File: src/rtl/torque_gen.sv
// torque_gen: counts flexor/extensor spikes per tick window, scales each count by
// GAIN through one shared multiplier, low-pass filters the result into the torque
// outputs, and then pulses torque_valid for the plant.
// Optional build macro TORQUE_GEN_SATURATE_EN: clip drive and filtered force to
// [0, 2^17-1]. Without it, drive and force wrap modulo 2^18.
module torque_gen #(
    parameter int unsigned CNT_W     = 10,
    parameter int unsigned GAIN      = 64,
    parameter int unsigned TAU_SHIFT = 4,
    parameter int unsigned VALID_LEN = 4
) (
    input  logic                neuronClock,
    input  logic                neuronReset_n,
    input  logic                tick,
    input  logic                spike1,
    input  logic                spike2,
    output logic signed [17:0]  torque1,
    output logic signed [17:0]  torque2,
    output logic                torque_valid,
    output logic                busy,
    output logic                cnt_sat,
    output logic                overrun
);

    localparam int unsigned TW  = 18;
    localparam int unsigned PW  = 36;
    localparam int unsigned VCW = (VALID_LEN < 2) ? 1 : $clog2(VALID_LEN + 1);

    localparam logic [1:0] IDLE   = 2'd0;
    localparam logic [1:0] MUL1   = 2'd1;
    localparam logic [1:0] MUL2   = 2'd2;
    localparam logic [1:0] STROBE = 2'd3;

    localparam logic [CNT_W-1:0]   CNT_MAX = {CNT_W{1'b1}};
    localparam logic signed [TW-1:0] F_MAX = 18'sh1FFFF;

    logic [1:0]              state_q, state_d;
    logic [CNT_W-1:0]        cnt1_q, cnt1_d, cnt2_q, cnt2_d;
    logic [CNT_W-1:0]        lat1_q, lat1_d, lat2_q, lat2_d;
    logic signed [TW-1:0]    f1n_q, f1n_d;
    logic signed [TW-1:0]    torque1_q, torque1_d, torque2_q, torque2_d;
    logic [VCW-1:0]          vcnt_q, vcnt_d;
    logic                    valid_q, valid_d;
    logic                    busy_q, busy_d;
    logic                    cnt_sat_q, cnt_sat_d;
    logic                    overrun_q, overrun_d;

    logic [CNT_W-1:0]        mul_lat_c;
    logic signed [TW-1:0]    f_cur_c;
    logic [PW-1:0]           product_c;
    logic signed [TW-1:0]    drive_c;
    logic signed [TW:0]      diff_c;
    logic signed [TW:0]      step_c;
    logic signed [TW+1:0]    sum_c;
    logic signed [TW-1:0]    f_new_c;

    // Shared multiplier and twitch filter; channel chosen by the current MUL state
    always_comb begin
        mul_lat_c = (state_q == MUL1) ? lat1_q : lat2_q;
        f_cur_c   = (state_q == MUL1) ? torque1_q : torque2_q;
        product_c = PW'(mul_lat_c) * PW'(GAIN);
`ifdef TORQUE_GEN_SATURATE_EN
        drive_c   = (product_c > 36'd131071) ? F_MAX : TW'(product_c);
`else
        drive_c   = TW'(product_c);
`endif
        diff_c    = (TW + 1)'(drive_c) - (TW + 1)'(f_cur_c);
        step_c    = diff_c >>> TAU_SHIFT;
        sum_c     = (TW + 2)'(f_cur_c) + (TW + 2)'(step_c);
`ifdef TORQUE_GEN_SATURATE_EN
        if (sum_c < 0) begin
            f_new_c = '0;
        end else if (sum_c > 20'sd131071) begin
            f_new_c = F_MAX;
        end else begin
            f_new_c = TW'(sum_c);
        end
`else
        f_new_c   = TW'(sum_c);
`endif
    end

    // Next-state: FSM sequencing, spike counters and sticky flags
    always_comb begin
        state_d   = state_q;
        cnt1_d    = cnt1_q;
        cnt2_d    = cnt2_q;
        lat1_d    = lat1_q;
        lat2_d    = lat2_q;
        f1n_d     = f1n_q;
        torque1_d = torque1_q;
        torque2_d = torque2_q;
        vcnt_d    = vcnt_q;
        valid_d   = 1'b0;
        cnt_sat_d = cnt_sat_q;
        overrun_d = overrun_q;

        // a spike at saturation is lost and flagged
        if (spike1) begin
            if (cnt1_q != CNT_MAX) cnt1_d = cnt1_q + CNT_W'(1);
            else                   cnt_sat_d = 1'b1;
        end
        if (spike2) begin
            if (cnt2_q != CNT_MAX) cnt2_d = cnt2_q + CNT_W'(1);
            else                   cnt_sat_d = 1'b1;
        end

        case (state_q)
            IDLE: begin
                if (tick) begin
                    // coincident spike belongs to the new window
                    lat1_d    = cnt1_q;
                    lat2_d    = cnt2_q;
                    cnt1_d    = CNT_W'(spike1);
                    cnt2_d    = CNT_W'(spike2);
                    cnt_sat_d = cnt_sat_q;
                    state_d   = MUL1;
                end
            end
            MUL1: begin
                f1n_d   = f_new_c;
                state_d = MUL2;
            end
            MUL2: begin
                torque1_d = f1n_q;
                torque2_d = f_new_c;
                vcnt_d    = '0;
                state_d   = STROBE;
            end
            STROBE: begin
                if (vcnt_q == VCW'(VALID_LEN)) begin
                    state_d = IDLE;
                end else begin
                    vcnt_d  = vcnt_q + VCW'(1);
                    valid_d = 1'b1;
                end
            end
            default: state_d = IDLE;
        endcase

        if (tick && (state_q != IDLE)) overrun_d = 1'b1;
        busy_d = (state_d != IDLE);
    end

    // State and output registers
    always_ff @(posedge neuronClock or negedge neuronReset_n) begin
        if (!neuronReset_n) begin
            state_q   <= IDLE;
            cnt1_q    <= '0;
            cnt2_q    <= '0;
            lat1_q    <= '0;
            lat2_q    <= '0;
            f1n_q     <= '0;
            torque1_q <= '0;
            torque2_q <= '0;
            vcnt_q    <= '0;
            valid_q   <= 1'b0;
            busy_q    <= 1'b0;
            cnt_sat_q <= 1'b0;
            overrun_q <= 1'b0;
        end else begin
            state_q   <= state_d;
            cnt1_q    <= cnt1_d;
            cnt2_q    <= cnt2_d;
            lat1_q    <= lat1_d;
            lat2_q    <= lat2_d;
            f1n_q     <= f1n_d;
            torque1_q <= torque1_d;
            torque2_q <= torque2_d;
            vcnt_q    <= vcnt_d;
            valid_q   <= valid_d;
            busy_q    <= busy_d;
            cnt_sat_q <= cnt_sat_d;
            overrun_q <= overrun_d;
        end
    end

    assign torque1      = torque1_q;
    assign torque2      = torque2_q;
    assign torque_valid = valid_q;
    assign busy         = busy_q;
    assign cnt_sat      = cnt_sat_q;
    assign overrun      = overrun_q;

endmodule

File: config.mk
export PLATFORM = ihp-sg13g2
export DESIGN_NAME = torque_gen
export DESIGN_NICKNAME = d
export VERILOG_FILES = /design/src/rtl/torque_gen.sv
export SDC_FILE = /design/constraint.sdc
export NUM_CORES = 1
export LEC_CHECK = 0
export BUFFER_PORTS_ARGS = -buffer_cell sg13g2_buf_2
export CORE_MARGIN = 17
export CORE_UTILIZATION = 35
export DETAILED_ROUTE_END_ITERATION = 8
export GPL_TIMING_DRIVEN = 1
export PLACE_DENSITY = 0.56
export SKIP_CTS_REPAIR_TIMING = 1
export SLEW_MARGIN = 30
export SYNTH_ARGS = -nofsm -noshare
export SYNTH_HDL_FRONTEND = slang
export SYNTH_SLANG_ARGS = --single-unit
export TNS_END_PERCENT = 10
File: constraint.sdc
create_clock -name neuronClock -period 4.05 [get_ports neuronClock]
set_input_delay 0.81 -clock neuronClock [delete_from_list [all_inputs] [get_ports neuronClock]]
set_output_delay 0.81 -clock neuronClock [all_outputs]
set_load 0.02 [all_outputs]
File: ihp-sg13g2_excerpts/config.mk
# Excerpt of ihp-sg13g2/config.mk
# The design's config.mk overrides what is set with ?=.
export DONT_USE_CELLS += \
sg13g2_lgcp_1 \
sg13g2_sighold \
sg13g2_slgcp_1 \
sg13g2_dfrbp_2
export CORE_MARGIN ?= 17.5
export PLACE_DENSITY ?= 0.65
export MIN_ROUTING_LAYER    ?= Metal2
export MAX_ROUTING_LAYER    ?= Metal5
File: ihp-sg13g2_excerpts/tech.lef
# Excerpt of ihp-sg13g2/lef/sg13g2_tech.lef
LAYER Metal1
  TYPE ROUTING ;
  DIRECTION HORIZONTAL ;
  PITCH 0.42 ;
  WIDTH 0.16 ;
END Metal1
LAYER Metal2
  TYPE ROUTING ;
  DIRECTION VERTICAL ;
  PITCH 0.48 ;
  WIDTH 0.20 ;
END Metal2
LAYER Metal3
  TYPE ROUTING ;
  DIRECTION HORIZONTAL ;
  PITCH 0.42 ;
  WIDTH 0.20 ;
END Metal3
LAYER Metal4
  TYPE ROUTING ;
  DIRECTION VERTICAL ;
  PITCH 0.48 ;
  WIDTH 0.20 ;
END Metal4
LAYER Metal5
  TYPE ROUTING ;
  DIRECTION HORIZONTAL ;
  PITCH 0.42 ;
  WIDTH 0.20 ;
END Metal5
# Excerpt of ihp-sg13g2/lef/sg13g2_stdcell.lef
SITE CoreSite
  CLASS CORE ;
  SIZE 0.48 BY 3.78 ;
END CoreSite
File: ihp-sg13g2_excerpts/setRC.tcl
# Excerpt of ihp-sg13g2/setRC.tcl
# Resistance in kohm and capacitance in pF, per um of wire. Final timing uses extracted values instead.
set_layer_rc -layer Metal2 -resistance 2.53519E-03 -capacitance 1.69121E-04
set_layer_rc -layer Metal3 -resistance 1.54329E-03 -capacitance 1.82832E-04
set_layer_rc -layer Metal4 -resistance 6.31424E-04 -capacitance 1.66454E-04
set_layer_rc -layer Metal5 -resistance 6.84051E-04 -capacitance 8.57431E-05
set_wire_rc -signal -resistance 2.07259E-03 -capacitance 1.73072E-04
set_wire_rc -clock -resistance 2.48603E-03 -capacitance 1.44812E-04
File: ihp-sg13g2_excerpts/cells.lib
/* Excerpt of the cell library that the flow read, with its values unchanged. Cells: for some kinds
   of gate, the type with the most instances after synthesis of the first run. It also covers part
   of the worst setup path after layout of the first run. Delay tables are given for some arcs of
   that path. Other cells, attributes and tables are omitted. */
/* ihp-sg13g2/lib/sg13g2_stdcell_typ_1p20V_25C.lib */
library (sg13g2_stdcell_typ_1p20V_25C) {
  delay_model : table_lookup;
  capacitive_load_unit (1,pf);
  leakage_power_unit : "1pW";
  time_unit : "1ns";
  voltage_unit : "1V";
  input_threshold_pct_fall : 50;
  input_threshold_pct_rise : 50;
  nom_temperature : 25;
  nom_voltage : 1.2;
  output_threshold_pct_fall : 50;
  output_threshold_pct_rise : 50;
  slew_lower_threshold_pct_fall : 20;
  slew_lower_threshold_pct_rise : 20;
  slew_upper_threshold_pct_fall : 80;
  slew_upper_threshold_pct_rise : 80;
  operating_conditions (sg13g2_stdcell_typ_1p20V_25C) {
    process : 1;
    temperature : 25;
    voltage : 1.2;
  }
  lu_table_template (TIMING_DELAY_7x7ds1) {
    variable_1 : input_net_transition;
    variable_2 : total_output_net_capacitance;
  }
  cell (sg13g2_a21oi_1) {
    area : 9.072;
    cell_leakage_power : 114.477;
    pin (Y) {
      direction : "output";
      function : "!((A1*A2)+B1)";
      max_capacitance : 0.3;
    }
    pin (A1) {
      direction : "input";
      capacitance : 0.00301392;
    }
    pin (A2) {
      direction : "input";
      capacitance : 0.00304949;
    }
    pin (B1) {
      direction : "input";
      capacitance : 0.00287829;
    }
  }
  cell (sg13g2_dfrbpq_1) {
    area : 48.9888;
    cell_leakage_power : 510.516;
    pin (Q) {
      direction : "output";
      function : "IQ";
      max_capacitance : 0.3;
      timing () {
        related_pin : "CLK";
        timing_sense : non_unate;
        timing_type : rising_edge;
        cell_fall (TIMING_DELAY_7x7ds1) {
          index_1 ("0.0186, 0.0966, 0.174, 0.3294, 0.6408, 1.263, 2.5074");
          index_2 ("0.001, 0.0234, 0.039, 0.0648, 0.108, 0.18, 0.3");
          values ( \
            "0.154285, 0.209118, 0.243731, 0.300859, 0.396453, 0.555453, 0.820278", \
            "0.191894, 0.246853, 0.281603, 0.338701, 0.434144, 0.593605, 0.857955", \
            "0.217177, 0.272107, 0.306819, 0.363899, 0.459339, 0.618299, 0.883161", \
            "0.253708, 0.308658, 0.343414, 0.400468, 0.495945, 0.654813, 0.919667", \
            "0.304544, 0.359502, 0.394272, 0.451322, 0.546755, 0.705678, 0.97054", \
            "0.373717, 0.428682, 0.463415, 0.520528, 0.615938, 0.774976, 1.03977", \
            "0.460282, 0.51517, 0.549932, 0.607023, 0.702482, 0.861511, 1.12629" \
          );
        }
      }
    }
    pin (CLK) {
      direction : "input";
      capacitance : 0.00276968;
    }
    pin (D) {
      direction : "input";
      capacitance : 0.00141962;
    }
    pin (RESET_B) {
      direction : "input";
      capacitance : 0.00508666;
    }
    ff (IQ,IQN) {
      clear : "RESET_B'";
      clocked_on : "CLK";
      next_state : "D";
    }
  }
  cell (sg13g2_nand2_1) {
    area : 7.2576;
    cell_leakage_power : 81.2456;
    pin (Y) {
      direction : "output";
      function : "!(A*B)";
      max_capacitance : 0.3;
    }
    pin (A) {
      direction : "input";
      capacitance : 0.00288593;
    }
    pin (B) {
      direction : "input";
      capacitance : 0.00297812;
    }
  }
  cell (sg13g2_nand3_1) {
    area : 9.072;
    pin (Y) {
      direction : "output";
      function : "!(A*B*C)";
      max_capacitance : 0.3;
      timing () {
        related_pin : "C";
        timing_sense : negative_unate;
        timing_type : combinational;
        cell_fall (TIMING_DELAY_7x7ds1) {
          index_1 ("0.0186, 0.0966, 0.174, 0.3294, 0.6408, 1.263, 2.5074");
          index_2 ("0.001, 0.0234, 0.039, 0.0648, 0.108, 0.18, 0.3");
          values ( \
            "0.0571511, 0.192513, 0.285443, 0.439264, 0.696317, 1.12471, 1.839", \
            "0.0828929, 0.223763, 0.317191, 0.471129, 0.728545, 1.15743, 1.87152", \
            "0.099889, 0.250183, 0.344842, 0.499122, 0.756678, 1.18554, 1.8998", \
            "0.123249, 0.295429, 0.395541, 0.55316, 0.811579, 1.24064, 1.95658", \
            "0.153729, 0.37037, 0.482429, 0.65214, 0.919915, 1.35218, 2.06685", \
            "0.191117, 0.4857, 0.621321, 0.817591, 1.11162, 1.56554, 2.29138", \
            "0.248953, 0.650458, 0.832689, 1.07665, 1.42319, 1.93123, 2.70611" \
          );
        }
      }
    }
    pin (A) {
      direction : "input";
      capacitance : 0.00287977;
    }
    pin (B) {
      direction : "input";
      capacitance : 0.00300949;
    }
    pin (C) {
      direction : "input";
      capacitance : 0.00297917;
    }
  }
  cell (sg13g2_o21ai_1) {
    area : 9.072;
    cell_leakage_power : 126.64;
    pin (Y) {
      direction : "output";
      function : "!((A1+A2)*B1)";
      max_capacitance : 0.3;
    }
    pin (A1) {
      direction : "input";
      capacitance : 0.00337155;
    }
    pin (A2) {
      direction : "input";
      capacitance : 0.0033406;
    }
    pin (B1) {
      direction : "input";
      capacitance : 0.00320963;
    }
  }
  cell (sg13g2_xnor2_1) {
    area : 14.5152;
    pin (Y) {
      direction : "output";
      function : "!(A^B)";
      max_capacitance : 0.3;
      timing () {
        related_pin : "A";
        timing_sense : non_unate;
        timing_type : combinational;
        cell_rise (TIMING_DELAY_7x7ds1) {
          index_1 ("0.0186, 0.0966, 0.174, 0.3294, 0.6408, 1.263, 2.5074");
          index_2 ("0.001, 0.0234, 0.039, 0.0648, 0.108, 0.18, 0.3");
          values ( \
            "0.0543961, 0.186415, 0.276347, 0.425112, 0.673708, 1.0878, 1.77715", \
            "0.0819378, 0.218583, 0.308879, 0.457737, 0.706543, 1.12047, 1.81123", \
            "0.0990472, 0.246367, 0.337443, 0.486359, 0.735361, 1.15033, 1.8393", \
            "0.12188, 0.295512, 0.392438, 0.544284, 0.793939, 1.20834, 1.89846", \
            "0.150674, 0.374493, 0.486539, 0.652652, 0.911142, 1.32857, 2.01918", \
            "0.186094, 0.487448, 0.627663, 0.825129, 1.11529, 1.55645, 2.25615", \
            "0.232454, 0.638056, 0.827124, 1.08221, 1.43543, 1.94333, 2.70026" \
          );
        }
      }
    }
    pin (A) {
      direction : "input";
      capacitance : 0.00562179;
    }
    pin (B) {
      direction : "input";
      capacitance : 0.00508831;
    }
  }
}
### After elaboration in Yosys (flattened, before gate mapping)

Cells that the tools add are included.

* register bits: 103
* input bits: 5
* output and inout bits: 40
* logic and storage cells: 56

* $add $sub $neg: 5
* eq/ne operators: 8
* reductions and logical operators: 7
* mux-type cells: 23

Operators by type and width (count)
* $mux W10: 9
* $add A10 B1 Y10 const B: 2
* $ne A10 B10 Y1 const B: 2
* $sub A17 B18 Y19: 1
* $add A18 B15 Y18: 1
* $mux W18: 1
* $mux W1: 8
* $pmux W2 S4: 1
* $pmux W3 S2: 1
* $reduce_bool A2 Y1: 3
* $eq A2 B2 Y1 const B: 2
* $mux W2: 2
* $ne A2 B2 Y1 const B: 2
* $reduce_and A2 Y1: 2
* $add A3 B1 Y3 const B: 1
* $eq A3 B3 Y1 const B: 1
* $mux W3: 1
* $eq A2 B1 Y1 const B: 1
* $logic_not A2 Y1: 1
* $logic_and A1 B1 Y1: 1

### Longest topological paths before layout

Gate-level depths: netlist of the first run.

* word-level depth: 7
* depth in mapped cells: 21
* depth with buffers taken out: 14

### Worst setup path after synthesis of the first run

No wires, ideal clock.

* kind: register -> register
* from: register state_q[1]
* to: register f1n_q[16]
* slack: 1307 ps
* period minus slack after synthesis: 2743 ps
* required time: 3926 ps
* stages on the path, launching flop included: 21
* arrival time: 2619 ps
* setup time: 124 ps
* path buffers: 6
* path through: dfrbpq_1 buf_16 nand2b_2 buf_8 mux2_2 nand3_1 buf_4 a221oi_1 buf_8 or2_2 buf_8 nand3_1 a21oi_1 xor2_1 a221oi_1 o21ai_1 buf_4 and4_2 or4_1 a221oi_1 nor3_2

* longest elaborated chain between the ends: 4
* elaborated cells on any way between the ends: 5
* classes of those cells: add/sub (2); eq/ne (1); mux (2)

Ends and longest elaborated chain
* start, declared: line 37 `logic [1:0] state_q, state_d;`
* start signal, assigned: line 162 `state_q <= state_d;`
* $eq A2 B1 Y1 (*): line 59, 60, 108
* $mux W18 / $mux W10 (equally long branches): line 60, 59
* $sub A17 B18 Y19: line 67 `diff_c = (TW + 1)'(drive_c) - (TW + 1)'(f_cur_c);`
* $add A18 B15 Y18: line 69 `sum_c = (TW + 2)'(f_cur_c) + (TW + 2)'(step_c);`
* end signal, assigned: line 167 `f1n_q <= f1n_d;`
* end, declared: line 40 `logic signed [TW-1:0] f1n_q, f1n_d;`

Mark *: on every way between the ends. The rest lies on a longest branch, timed or not.
A chain may end at the register's enable or synchronous reset.

### Worst setup path in the final report of the first run

* from: register state_q[1]
* to: register torque2_q[17], in the netlist torque2[17]

* longest elaborated chain between the ends: 4
* elaborated cells on any way between the ends: 6
* classes of those cells: add/sub (2); eq/ne (2); mux (2)

Ends and longest elaborated chain
* $eq A2 B1 Y1: line 59, 60
* $mux W18 / $mux W10 (equally long branches): line 60, 59
* $sub A17 B18 Y19: line 67
* $add A18 B15 Y18: line 69
* end signal, assigned: line 169 `torque2_q <= torque2_d;`
* end, declared: line 41 `logic signed [TW-1:0] torque1_q, torque1_d, torque2_q, torque2_d;`

Several ways; a longest one is shown, not always the timed one.

### The excerpt's cells in the synthesized netlist of the first run

Cells by type
* dfrbpq_1: count 103, total area 5045.8 um2
* o21ai_1: count 74, total area 671.3 um2
* nand2_1: count 74, total area 537.1 um2
* a21oi_1: count 59, total area 535.2 um2
* xnor2_1: count 47, total area 682.2 um2
* nand3_1: count 40, total area 362.9 um2
* types not in the excerpt (33): count 389, total area 4370.5 um2
* total: count 786, total area 12205.1 um2

### Cell delays on the worst setup path of the routed design of the first run

Extracted parasitics: loads include the wires, and delays are computed at the effective capacitance, not at the whole load.

* kind: register -> register
* launch clock arrival: 0.3113 ns

Arc by arc
* dfrbpq_1: pins CLK -> Q, edges rise -> fall, wire delay to the input 0.0000 ns, input transition 0.0303 ns, output load 0.0352 pF, arc delay 0.2408 ns, arrival at the output 0.5521 ns
* nand2b_2: pins A_N -> Y, edges fall -> fall, wire delay to the input 0.0001 ns, input transition 0.1130 ns, output load 0.0375 pF, arc delay 0.2107 ns, arrival at the output 0.7629 ns
* buf_1: pins A -> X, edges fall -> fall, wire delay to the input 0.0008 ns, input transition 0.1239 ns, output load 0.0360 pF, arc delay 0.1778 ns, arrival at the output 0.9415 ns
* mux2_1: pins S -> X, edges fall -> rise, wire delay to the input 0.0002 ns, input transition 0.1171 ns, output load 0.0076 pF, arc delay 0.1748 ns, arrival at the output 1.1164 ns
* nand3_1: pins C -> Y, edges rise -> fall, wire delay to the input 0.0001 ns, input transition 0.0484 ns, output load 0.0324 pF, arc delay 0.2577 ns, arrival at the output 1.3742 ns
* a221oi_1: pins B2 -> Y, edges fall -> rise, wire delay to the input 0.0004 ns, input transition 0.2801 ns, output load 0.0209 pF, arc delay 0.3752 ns, arrival at the output 1.7498 ns
* buf_1: pins A -> X, edges rise -> rise, wire delay to the input 0.0004 ns, input transition 0.3308 ns, output load 0.0382 pF, arc delay 0.2438 ns, arrival at the output 1.9939 ns
* o21ai_1: pins A1 -> Y, edges rise -> fall, wire delay to the input 0.0008 ns, input transition 0.1621 ns, output load 0.0092 pF, arc delay 0.1292 ns, arrival at the output 2.1240 ns
* a21o_1: pins A2 -> X, edges fall -> fall, wire delay to the input 0.0001 ns, input transition 0.0843 ns, output load 0.0210 pF, arc delay 0.1847 ns, arrival at the output 2.3087 ns
* nand4_1: pins B -> Y, edges fall -> rise, wire delay to the input 0.0003 ns, input transition 0.0821 ns, output load 0.0101 pF, arc delay 0.0853 ns, arrival at the output 2.3943 ns
* nand3_1: pins A -> Y, edges rise -> fall, wire delay to the input 0.0001 ns, input transition 0.0713 ns, output load 0.0451 pF, arc delay 0.3343 ns, arrival at the output 2.7286 ns
* xnor2_1: pins A -> Y, edges fall -> rise, wire delay to the input 0.0009 ns, input transition 0.3843 ns, output load 0.0305 pF, arc delay 0.3548 ns, arrival at the output 3.0843 ns
* nand2_1: pins B -> Y, edges rise -> fall, wire delay to the input 0.0004 ns, input transition 0.3028 ns, output load 0.0034 pF, arc delay 0.1049 ns, arrival at the output 3.1897 ns
* a221oi_1: pins C1 -> Y, edges fall -> rise, wire delay to the input 0.0000 ns, input transition 0.0651 ns, output load 0.0190 pF, arc delay 0.2136 ns, arrival at the output 3.4032 ns
* or3_2: pins C -> X, edges rise -> rise, wire delay to the input 0.0003 ns, input transition 0.2926 ns, output load 0.0182 pF, arc delay 0.1944 ns, arrival at the output 3.5979 ns
* a21oi_1: pins A1 -> Y, edges rise -> fall, wire delay to the input 0.0003 ns, input transition 0.0577 ns, output load 0.0036 pF, arc delay 0.0659 ns, arrival at the output 3.6641 ns
* a221oi_1: pins B2 -> Y, edges fall -> rise, wire delay to the input 0.0000 ns, input transition 0.0542 ns, output load 0.0021 pF, arc delay 0.1306 ns, arrival at the output 3.7948 ns

* arrival time: 3.7948 ns
* required time: 4.2063 ns
* slack: 0.4115 ns

==> results.toml, run 1 <==
[run_status]
status = "finished with violations"
failed_checks = "max-fanout violations"

[global_routing]
antenna_found_initial = 0
grt_max_degree = 17
grt_pass1_wl_mm = 36.14
grt_pass1_vias = 5685
track_usage_pct = 6.380
grt_overflow_total = 0

[clock_tree]
clk_latency_ps = 310
cts_root_buf = "buf_8"
cts_buffer_depth = 2
clock_sinks = 103
cts_buffers = 17
cts.reportedPaths.clkPinSlew_ps = 30
cts_tree = "done"
htreeDepth = 4

[critical_path]
crit_path_start_kind = "flip-flop"
end_kind = "flip-flop"
critPathKind = "flip-flop to flip-flop"
cpPeakStageDelay_ps = 380
critPathLaunch = "state_q[1]$_DFF_PN0_"
path_cells = "nand2b_2 -> buf_1 -> mux2_1 -> nand3_1 -> a221oi_1 -> buf_1 -> o21ai_1 -> a21o_1 -> nand4_1 -> nand3_1 -> xnor2_1 -> nand2_1 -> a221oi_1 -> or3_2 -> a21oi_1 -> a221oi_1"
cp_max_fo = 8
rrSetupSlack_ps = 410
r2r-start = "state_q[1]$_DFF_PN0_"
crit_top_cell = "a221oi_1"
cp_num_buf_inv = 2
arrival_ps = 3790
crit_family = "simple AND/OR/NAND/NOR gates"
cp_slowest_cell = "a221oi_1"
required_ps = 4210

[layout]
diodes = 0
fin_nets = 844
nFillCells = 2140
instances_no_fill = 846
drive_gt1_share_pct = 9.220
regArea_um2 = 5046
fin_util_pct = 38.99
multi_input_area_um2 = 6432
area_growth_pct = 7.953
postLayoutCellArea_um2 = 13180

[sta]
setup_tns_ps = 0
grt_setup_unrepaired = "no"
period_needed_ps = 3639
maxSlewHeadroom_pct = 82.53
setup_viol = 0
slew_violations = 0
fin_crit_sh_pct = 89.84
hold_viol = 0
max_freq_mhz = 274.8
tightest_slew_ps = 438.1
clock_skew_ps = 18.31
drv_fanout = 1

[routing]
drtPass1Iterations = 5
num_vias = 5499
antenna_left = 0
wl_mm = 22.93
avgViaCountPerCell = 6.500
routedWlPerCell_um = 27.11
drc = 0
first_iter_violations = 203

[logic_synthesis]
yosys-top-cells-area = "dfrbpq_1 (41%), mux2_1 (8.0%), xnor2_1 (5.6%)"
synth_top_area_share_pct = 41.34
yosysSeqAreaShare_pct = 41.34
avgSynthCellArea_um2 = 15.53
synth_top_area_cell = "dfrbpq_1"
synthesis.nets = 791
synthCells = 786
yosysMostFrequentCell = "dfrbpq_1"
synthTopCellsByCount = "dfrbpq_1 (103), nand2_1 (74), o21ai_1 (74), a21oi_1 (59), mux2_1 (54)"
synthDistinctLibCells = 39
netlist_area_um2 = 12210
yosysWarningCount = 1
yosys_most_used_dff = "dfrbpq_1"
synth-seq-cells = 103

[place]
placed_cell_area_um2 = 12380
numPlacedInstances = 820
hpwl_mm = 17.98
gp_congestion = 0.4586
io_buffers = 44

[floorplanning]
io-pin-count = 45
die-width_um = 220.7
core_um2 = 33790
rows = 48
nWellTaps = 0
dieArea_um2 = 48730
die_h_um = 220.7
initial_core_util_pct = 36.12

[worst_hold_path]
hp-class = "flip-flop to flip-flop"
min_from = "overrun$_DFFE_PN0P_"

[flow_run]
drv_cap = 0
per-layer routing:
layer	GRT usage (%)	wire (um)	vias to the layer above
Metal5	0	25	-
Metal4	0	376	4
Metal3	11.63	11320	71
Metal2	14.08	11210	2510
Metal1	-	-	2914
cell families (layout without fill, tap and decap cells):
| kind of cell | count (synthesis) | in the layout | synth area share, % |
|---|---|---|---|
| AND/OR/NAND/NOR | 297 | 297 | 21.67 |
| buffers and inverters | 85 | 145 | 5.961 |
| flip-flops | 103 | 103 | 41.34 |
| multiplexers | 57 | 57 | 8.518 |
| AO/OA/AOI/OAI | 182 | 182 | 15.13 |
| XOR/XNOR | 62 | 62 | 7.374 |
placed cells by master, fill, tap and decap left out, types with 7 or more instances in the layout:
| cell | synthesis | final |
|---|---|---|
| mux2_1 | 54 | 54 |
| a21oi_1 | 59 | 59 |
| a221oi_1 | 16 | 16 |
| xor2_1 | 15 | 15 |
| buf_16 | 1 | 16 |
| and2_1 | 29 | 29 |
| a22oi_1 | 10 | 10 |
| buf_2 | 9 | 45 |
| nor3_1 | 15 | 15 |
| dfrbpq_1 | 103 | 103 |
| nand2b_1 | 30 | 30 |
| xnor2_1 | 47 | 47 |
| nand3_1 | 40 | 40 |
| and3_1 | 7 | 7 |
| nor2b_1 | 13 | 13 |
| buf_1 | 41 | 49 |
| inv_1 | 25 | 34 |
| nor2_1 | 47 | 47 |
| a21o_1 | 19 | 19 |
| nand2_1 | 74 | 74 |
| o21ai_1 | 74 | 74 |
| nand4_1 | 8 | 8 |
layout make-up:
class                           instances  area share (%)
Multi-Input combinational cell        598           48.82
Sequential cell                       103           38.30
Timing Repair Buffer                   94           5.797
Clock buffer                           17           5.687
Inverter                               25           1.033
Clock inverter                          9          0.3718
sequential cells by signal, summed over array words and instances (netlist names), 2 cells and up:
| signal | cells |
|---|---|
| cnt1_q | 10 |
| cnt2_q | 10 |
| f1n_q | 18 |
| lat1_q | 10 |
| lat2_q | 10 |
| state_q | 2 |
| torque1 | 18 |
| torque2 | 18 |
| vcnt_q | 3 |
through the flow:
stage / hold slack, ps / setup WS, ps
floorplan: 262.1 / 1307
finish: 277.2 / 411.5
global route: 251.2 / 50.11
global placement: 270.7 / 494.9
CTS: 276.5 / 486.0
detailed placement: 274.0 / 509.0
path summary, 6_finish.rpt:
kind | cells past startpoint | to
min in group asynchronous | 1 | lat1_q[5]$_DFFE_PN0P_
setup / recovery | 16 | torque2[17]$_DFFE_PN0P_
max in group asynchronous | 4 | f1n_q[5]$_DFFE_PN0P_
setup reg to reg | 16 | torque2[17]$_DFFE_PN0P_
hold reg to reg | 1 | overrun$_DFFE_PN0P_
hold / removal | 1 | overrun$_DFFE_PN0P_
Power of run 1 is not shown: default switching activity piles up to over one toggle a cycle in this logic, so the estimate is an artifact.
==> run 2, diff against run 1 <==
--- a/config.mk
+++ b/config.mk
@@ -8,6 +8,7 @@
 export BUFFER_PORTS_ARGS = -buffer_cell sg13g2_buf_2
 export CORE_MARGIN = 17
 export CORE_UTILIZATION = 35
+export CTS_BUF_LIST = sg13g2_buf_4
 export DETAILED_ROUTE_END_ITERATION = 8
 export GPL_TIMING_DRIVEN = 1
 export PLACE_DENSITY = 0.56
==> run 2 against run 1 <==
  * Critical path depth did not move
  * Flip-flop and latch count did not move
  * Non-clock buffer count did not move
  * Clock skew shrank 1.9 ps
  * Worst setup slack improved by 27 ps
  * Register-to-register slack improved by 30 ps
  * The run still ends with max-fanout violations unresolved
  * Final cell count stayed put
==> results.toml, run 2 (synthesis results as in run 1) <==
[run_status]
status = "finished with violations"
failed_checks = "max-fanout violations"

[clock_tree]
clock_sinks = 103
clk_latency_ps = 310
cts.reportedPaths.clkPinSlew_ps = 50
cts_tree = "done"
cts_buffer_depth = 2
cts_root_buf = "buf_4"
cts_buffers = 17
htreeDepth = 4

[floorplanning]
nWellTaps = 0
io-pin-count = 45
rows = 48
core_um2 = 33790
dieArea_um2 = 48730
die-width_um = 220.7
initial_core_util_pct = 36.12
die_h_um = 220.7

[critical_path]
r2r-start = "state_q[1]$_DFF_PN0_"
required_ps = 4230
crit_path_start_kind = "flip-flop"
critPathKind = "flip-flop to flip-flop"
r2r-end = "torque2[17]$_DFFE_PN0P_"
arrival_ps = 3790
cp_max_fo = 8
rrSetupSlack_ps = 440
critPathLaunch = "state_q[1]$_DFF_PN0_"
rr_worst_depth = 16
endpoint = "torque2[17]$_DFFE_PN0P_"
end_kind = "flip-flop"

[sta]
setup_tns_ps = 0
clock_skew_ps = 16.38
holdWs_ps = 278.5
fin_crit_sh_pct = 89.17
grt_setup_unrepaired = "no"
tightest_slew_ps = 433.4
setup_viol = 0
drv_fanout = 1
hold_viol = 0
maxSlewHeadroom_pct = 82.71
slew_violations = 0
max_freq_mhz = 276.9
period_needed_ps = 3611

[place]
io_buffers = 44
gp_congestion = 0.4586
hpwl_mm = 17.98

[routing]
routedWlPerCell_um = 27.06
wl_metal2_mm = 11.22
num_vias = 5492
antenna_left = 0
wl_mm = 22.89
first_iter_violations = 181
wl_metal3_mm = 11.32
routed-wl-metal4_um = 347
avgViaCountPerCell = 6.492
drtPass1Iterations = 4
drc = 0

[layout]
mostFrequentLayoutCells = "dfrbpq_1 (103), nand2_1 (74), o21ai_1 (74), a21oi_1 (59), mux2_1 (54)"
diodes = 0
fin_nets = 844
mostFrequentLayoutCell = "dfrbpq_1"
drive_gt1_share_pct = 9.220
area_growth_pct = 3.835

[global_routing]
grt_pass1_wl_mm = 36.04
grt_max_degree = 17
antenna_found_initial = 0
grt_overflow_total = 0
grt_pass1_vias = 5688
track_usage_pct = 6.346

[flow_run]
drv_cap = 0

[worst_hold_path]
hp-class = "flip-flop to flip-flop"
[run 2: cell types whose count changed in the layout (fill, tap and decap cells not counted)]
| cell | previous run | this run |
|---|---|---|
| buf_4 | 0 | 17 |
| buf_16 | 16 | 0 |
| buf_8 | 1 | 0 |
[run 2: critical path, stage by stage, from the launching register on]
cell and delay [ps]:
dfrbpq_1 250, nand2b_2 210, buf_1 180, mux2_1 180, nand3_1 260, a221oi_1 370, buf_1 240, o21ai_1 130
a21o_1 190, nand4_1 90, nand3_1 320, xnor2_1 350, nand2_1 100, a221oi_1 210, or3_2 200, a21oi_1 70
a221oi_1 130
[run 2: worst min-delay path by stage]
| stage | endpoint | from | slack (ps) | cells after the start |
|---|---|---|---|---|
| 2_1_floorplan | f1n_q[7]$_DFFE_PN0P_ | f1n_q[7]$_DFFE_PN0P_ | 260 | 2 |
| 3_3_place_gp | f1n_q[7]$_DFFE_PN0P_ | f1n_q[7]$_DFFE_PN0P_ | 270 | 2 |
| 3_5_place_dp | torque1[13]$_DFFE_PN0P_ | f1n_q[13]$_DFFE_PN0P_ | 270 | 2 |
| 4_1_cts | torque1[13]$_DFFE_PN0P_ | f1n_q[13]$_DFFE_PN0P_ | 280 | 2 |
| 5_1_grt | torque1[13]$_DFFE_PN0P_ | f1n_q[13]$_DFFE_PN0P_ | 260 | 2 |
| 6_report | torque1[13]$_DFFE_PN0P_ | f1n_q[13]$_DFFE_PN0P_ | 280 | 2 |
[run 2: layout make-up]
type / count / area (um^2)
Timing Repair Buffer: 94 / 763.9
Inverter: 25 / 136.1
Fill cell: 2177 / 21120
Sequential cell: 103 / 5046
Multi-Input combinational cell: 598 / 6432
Clock inverter: 9 / 48.99
Clock buffer: 17 / 246.8
[run 2: layer usage]
metal   GRT usage (%)  part of all wire (%)
Metal5              0                     0
Metal3          11.50                    49
Metal4              0                   1.5
Metal2          14.10                    49
[run 2: through the flow]
stage / util, % / setup slack (ps) / std cells / instance area, um^2
CTS: 37.51 / 475.7 / 846 / 12670
floorplan: - / 1307 / 786 / 12210
detailed placement: 36.63 / 509.0 / 820 / 12380
global route: 37.51 / 129.5 / 846 / 12670
finish: 37.51 / 438.8 / 846 / 12670
global placement: 36.63 / 494.9 / 820 / 12380
Power of run 2 is left out for the same reason.
==> run 3, diff against run 2 <==
--- a/config.mk
+++ b/config.mk
@@ -6,6 +6,7 @@
 export NUM_CORES = 1
 export LEC_CHECK = 0
 export BUFFER_PORTS_ARGS = -buffer_cell sg13g2_buf_2
+export CORE_ASPECT_RATIO = 0.7
 export CORE_MARGIN = 17
 export CORE_UTILIZATION = 35
 export CTS_BUF_LIST = sg13g2_buf_4
@@ -13,6 +14,7 @@
 export GPL_TIMING_DRIVEN = 1
 export PLACE_DENSITY = 0.56
 export SKIP_CTS_REPAIR_TIMING = 1
+export SKIP_LAST_GASP = 1
 export SLEW_MARGIN = 30
 export SYNTH_ARGS = -nofsm -noshare
 export SYNTH_HDL_FRONTEND = slang
==> run 3 against run 2 <==
  * The run still ends with max-fanout violations unresolved
  * Sequential share of layout area about the same
  * Routed wire length grew 2.2%
  * Critical path depth did not move
  * Non-clock buffer count is the same
  * Die area rose by 0.42%
  * Critical path type unchanged
  * Largest cell class unchanged
==> results.toml, run 3 (synthesis results as in run 1) <==
[place]
hpwl_mm = 18.43
io_buffers = 44
gp_congestion = 0.4596

[routing]
first_iter_violations = 231
routedWlPerCell_um = 27.66
drc = 0
num_vias = 5579
drtPass1Iterations = 4
avgViaCountPerCell = 6.595
wl_mm = 23.40
antenna_left = 0

[layout]
mostFrequentLayoutCells = "dfrbpq_1 (103), nand2_1 (74), o21ai_1 (74), a21oi_1 (59), mux2_1 (54)"
mostFrequentLayoutCell = "dfrbpq_1"
drive_gt1_share_pct = 9.338
regArea_um2 = 5046
fin_nets = 844
diodes = 0
nFillCells = 2167
area_growth_pct = 3.850
multi_input_area_um2 = 6432

[sta]
hold_viol = 0
maxSlewHeadroom_pct = 79.17
period_needed_ps = 3673
fin_crit_sh_pct = 90.69
setup_viol = 0
drv_fanout = 1
holdWs_ps = 279.3
setup_tns_ps = 0
grt_setup_unrepaired = "no"
tightest_slew_ps = 522.3
slew_violations = 0
max_freq_mhz = 272.3
clock_skew_ps = 9.103

[critical_path]
arrival_ps = 3860
crit_path_start_kind = "flip-flop"
r2r-start = "state_q[1]$_DFF_PN0_"
rrSetupSlack_ps = 380
cp_max_fo = 8
r2r-end = "f1n_q[16]$_DFFE_PN0P_"
rr_worst_depth = 16
required_ps = 4230
critPathKind = "flip-flop to flip-flop"
end_kind = "flip-flop"

[floorplanning]
rows = 40
die_h_um = 190.2
nWellTaps = 0
core_um2 = 33680
initial_core_util_pct = 36.24
die-width_um = 257.2
dieArea_um2 = 48930
io-pin-count = 45

[worst_hold_path]
hp-class = "flip-flop to flip-flop"
min_from = "f1n_q[11]$_DFFE_PN0P_"
hold_depth = 2
whs_endpoint = "torque1[11]$_DFFE_PN0P_"

[run_status]
failed_checks = "max-fanout violations"
status = "finished with violations"

[clock_tree]
htreeDepth = 4
cts_root_buf = "buf_4"
cts_buffers = 17
cts.reportedPaths.clkPinSlew_ps = 60
cts_buffer_depth = 2
clk_latency_ps = 300
clock_sinks = 103
cts_tree = "done"

[global_routing]
grt_max_degree = 17
grt_overflow_total = 0
antenna_found_initial = 0
grt_pass1_wl_mm = 36.97
track_usage_pct = 6.408
grt_pass1_vias = 5726

[flow_run]
drv_cap = 0
## run 3: cell count changes in the layout (fill, tap and decap cells not counted)
| cell | change |
|---|---|
| buf_2 | +1 |
| buf_1 | -1 |
## run 3: layout make-up
cell class / instances / share of cell area [%]
timing repair buffer: 94 / 6.041
multi-input combinational: 598 / 50.74
clock inverter: 9 / 0.3865
inverter: 25 / 1.074
clock buffer: 17 / 1.947
sequential: 103 / 39.81
## run 3: metal layers
layer	track usage (%)	up-vias	wire length [um]
Metal4	0	0	356
Metal3	11.85	80	11870
Metal5	0	-	0
Metal1	-	2905	-
Metal2	13.93	2594	11180
## run 3: how the worst max path moves through the flow
stage	start	end	slack, ps	cells past startpoint
detailed placement	state_q[1]$_DFF_PN0_	f1n_q[16]$_DFFE_PN0P_	400	16
global placement	state_q[1]$_DFF_PN0_	torque2[16]$_DFFE_PN0P_	420	16
finish	state_q[1]$_DFF_PN0_	f1n_q[16]$_DFFE_PN0P_	380	16
floorplan	state_q[1]$_DFF_PN0_	f1n_q[16]$_DFFE_PN0P_	1310	20
global route	state_q[1]$_DFF_PN0_	f1n_q[16]$_DFFE_PN0P_	60	19
CTS	state_q[1]$_DFF_PN0_	f1n_q[16]$_DFFE_PN0P_	380	16
## run 3: through the flow
step | cell area (um^2) | worst slack [ps] | cells | utilization [%]
final | 12680 | 377.0 | 846 | 37.64
after global routing | 12680 | 56.06 | 846 | 37.64
after CTS | 12680 | 375.4 | 846 | 37.64
after detailed placement | 12380 | 395.1 | 820 | 36.76
after global placement | 12380 | 422.0 | 820 | 36.76
after floorplan | 12210 | 1307 | 786 | -
## run 3: critical path: stages (launching register included)
cell	delay, ps
dfrbpq_1	240
nand2b_2	220
buf_2	170
mux2_1	170
nand3_1	250
a221oi_1	450
buf_1	240
or2_2	160
nand3_1	90
a21oi_1	200
xor2_1	190
a221oi_1	260
o21ai_1	250
and4_2	180
or4_1	220
a221oi_1	210
nor3_2	70
Power of run 3 is left out for the same reason.
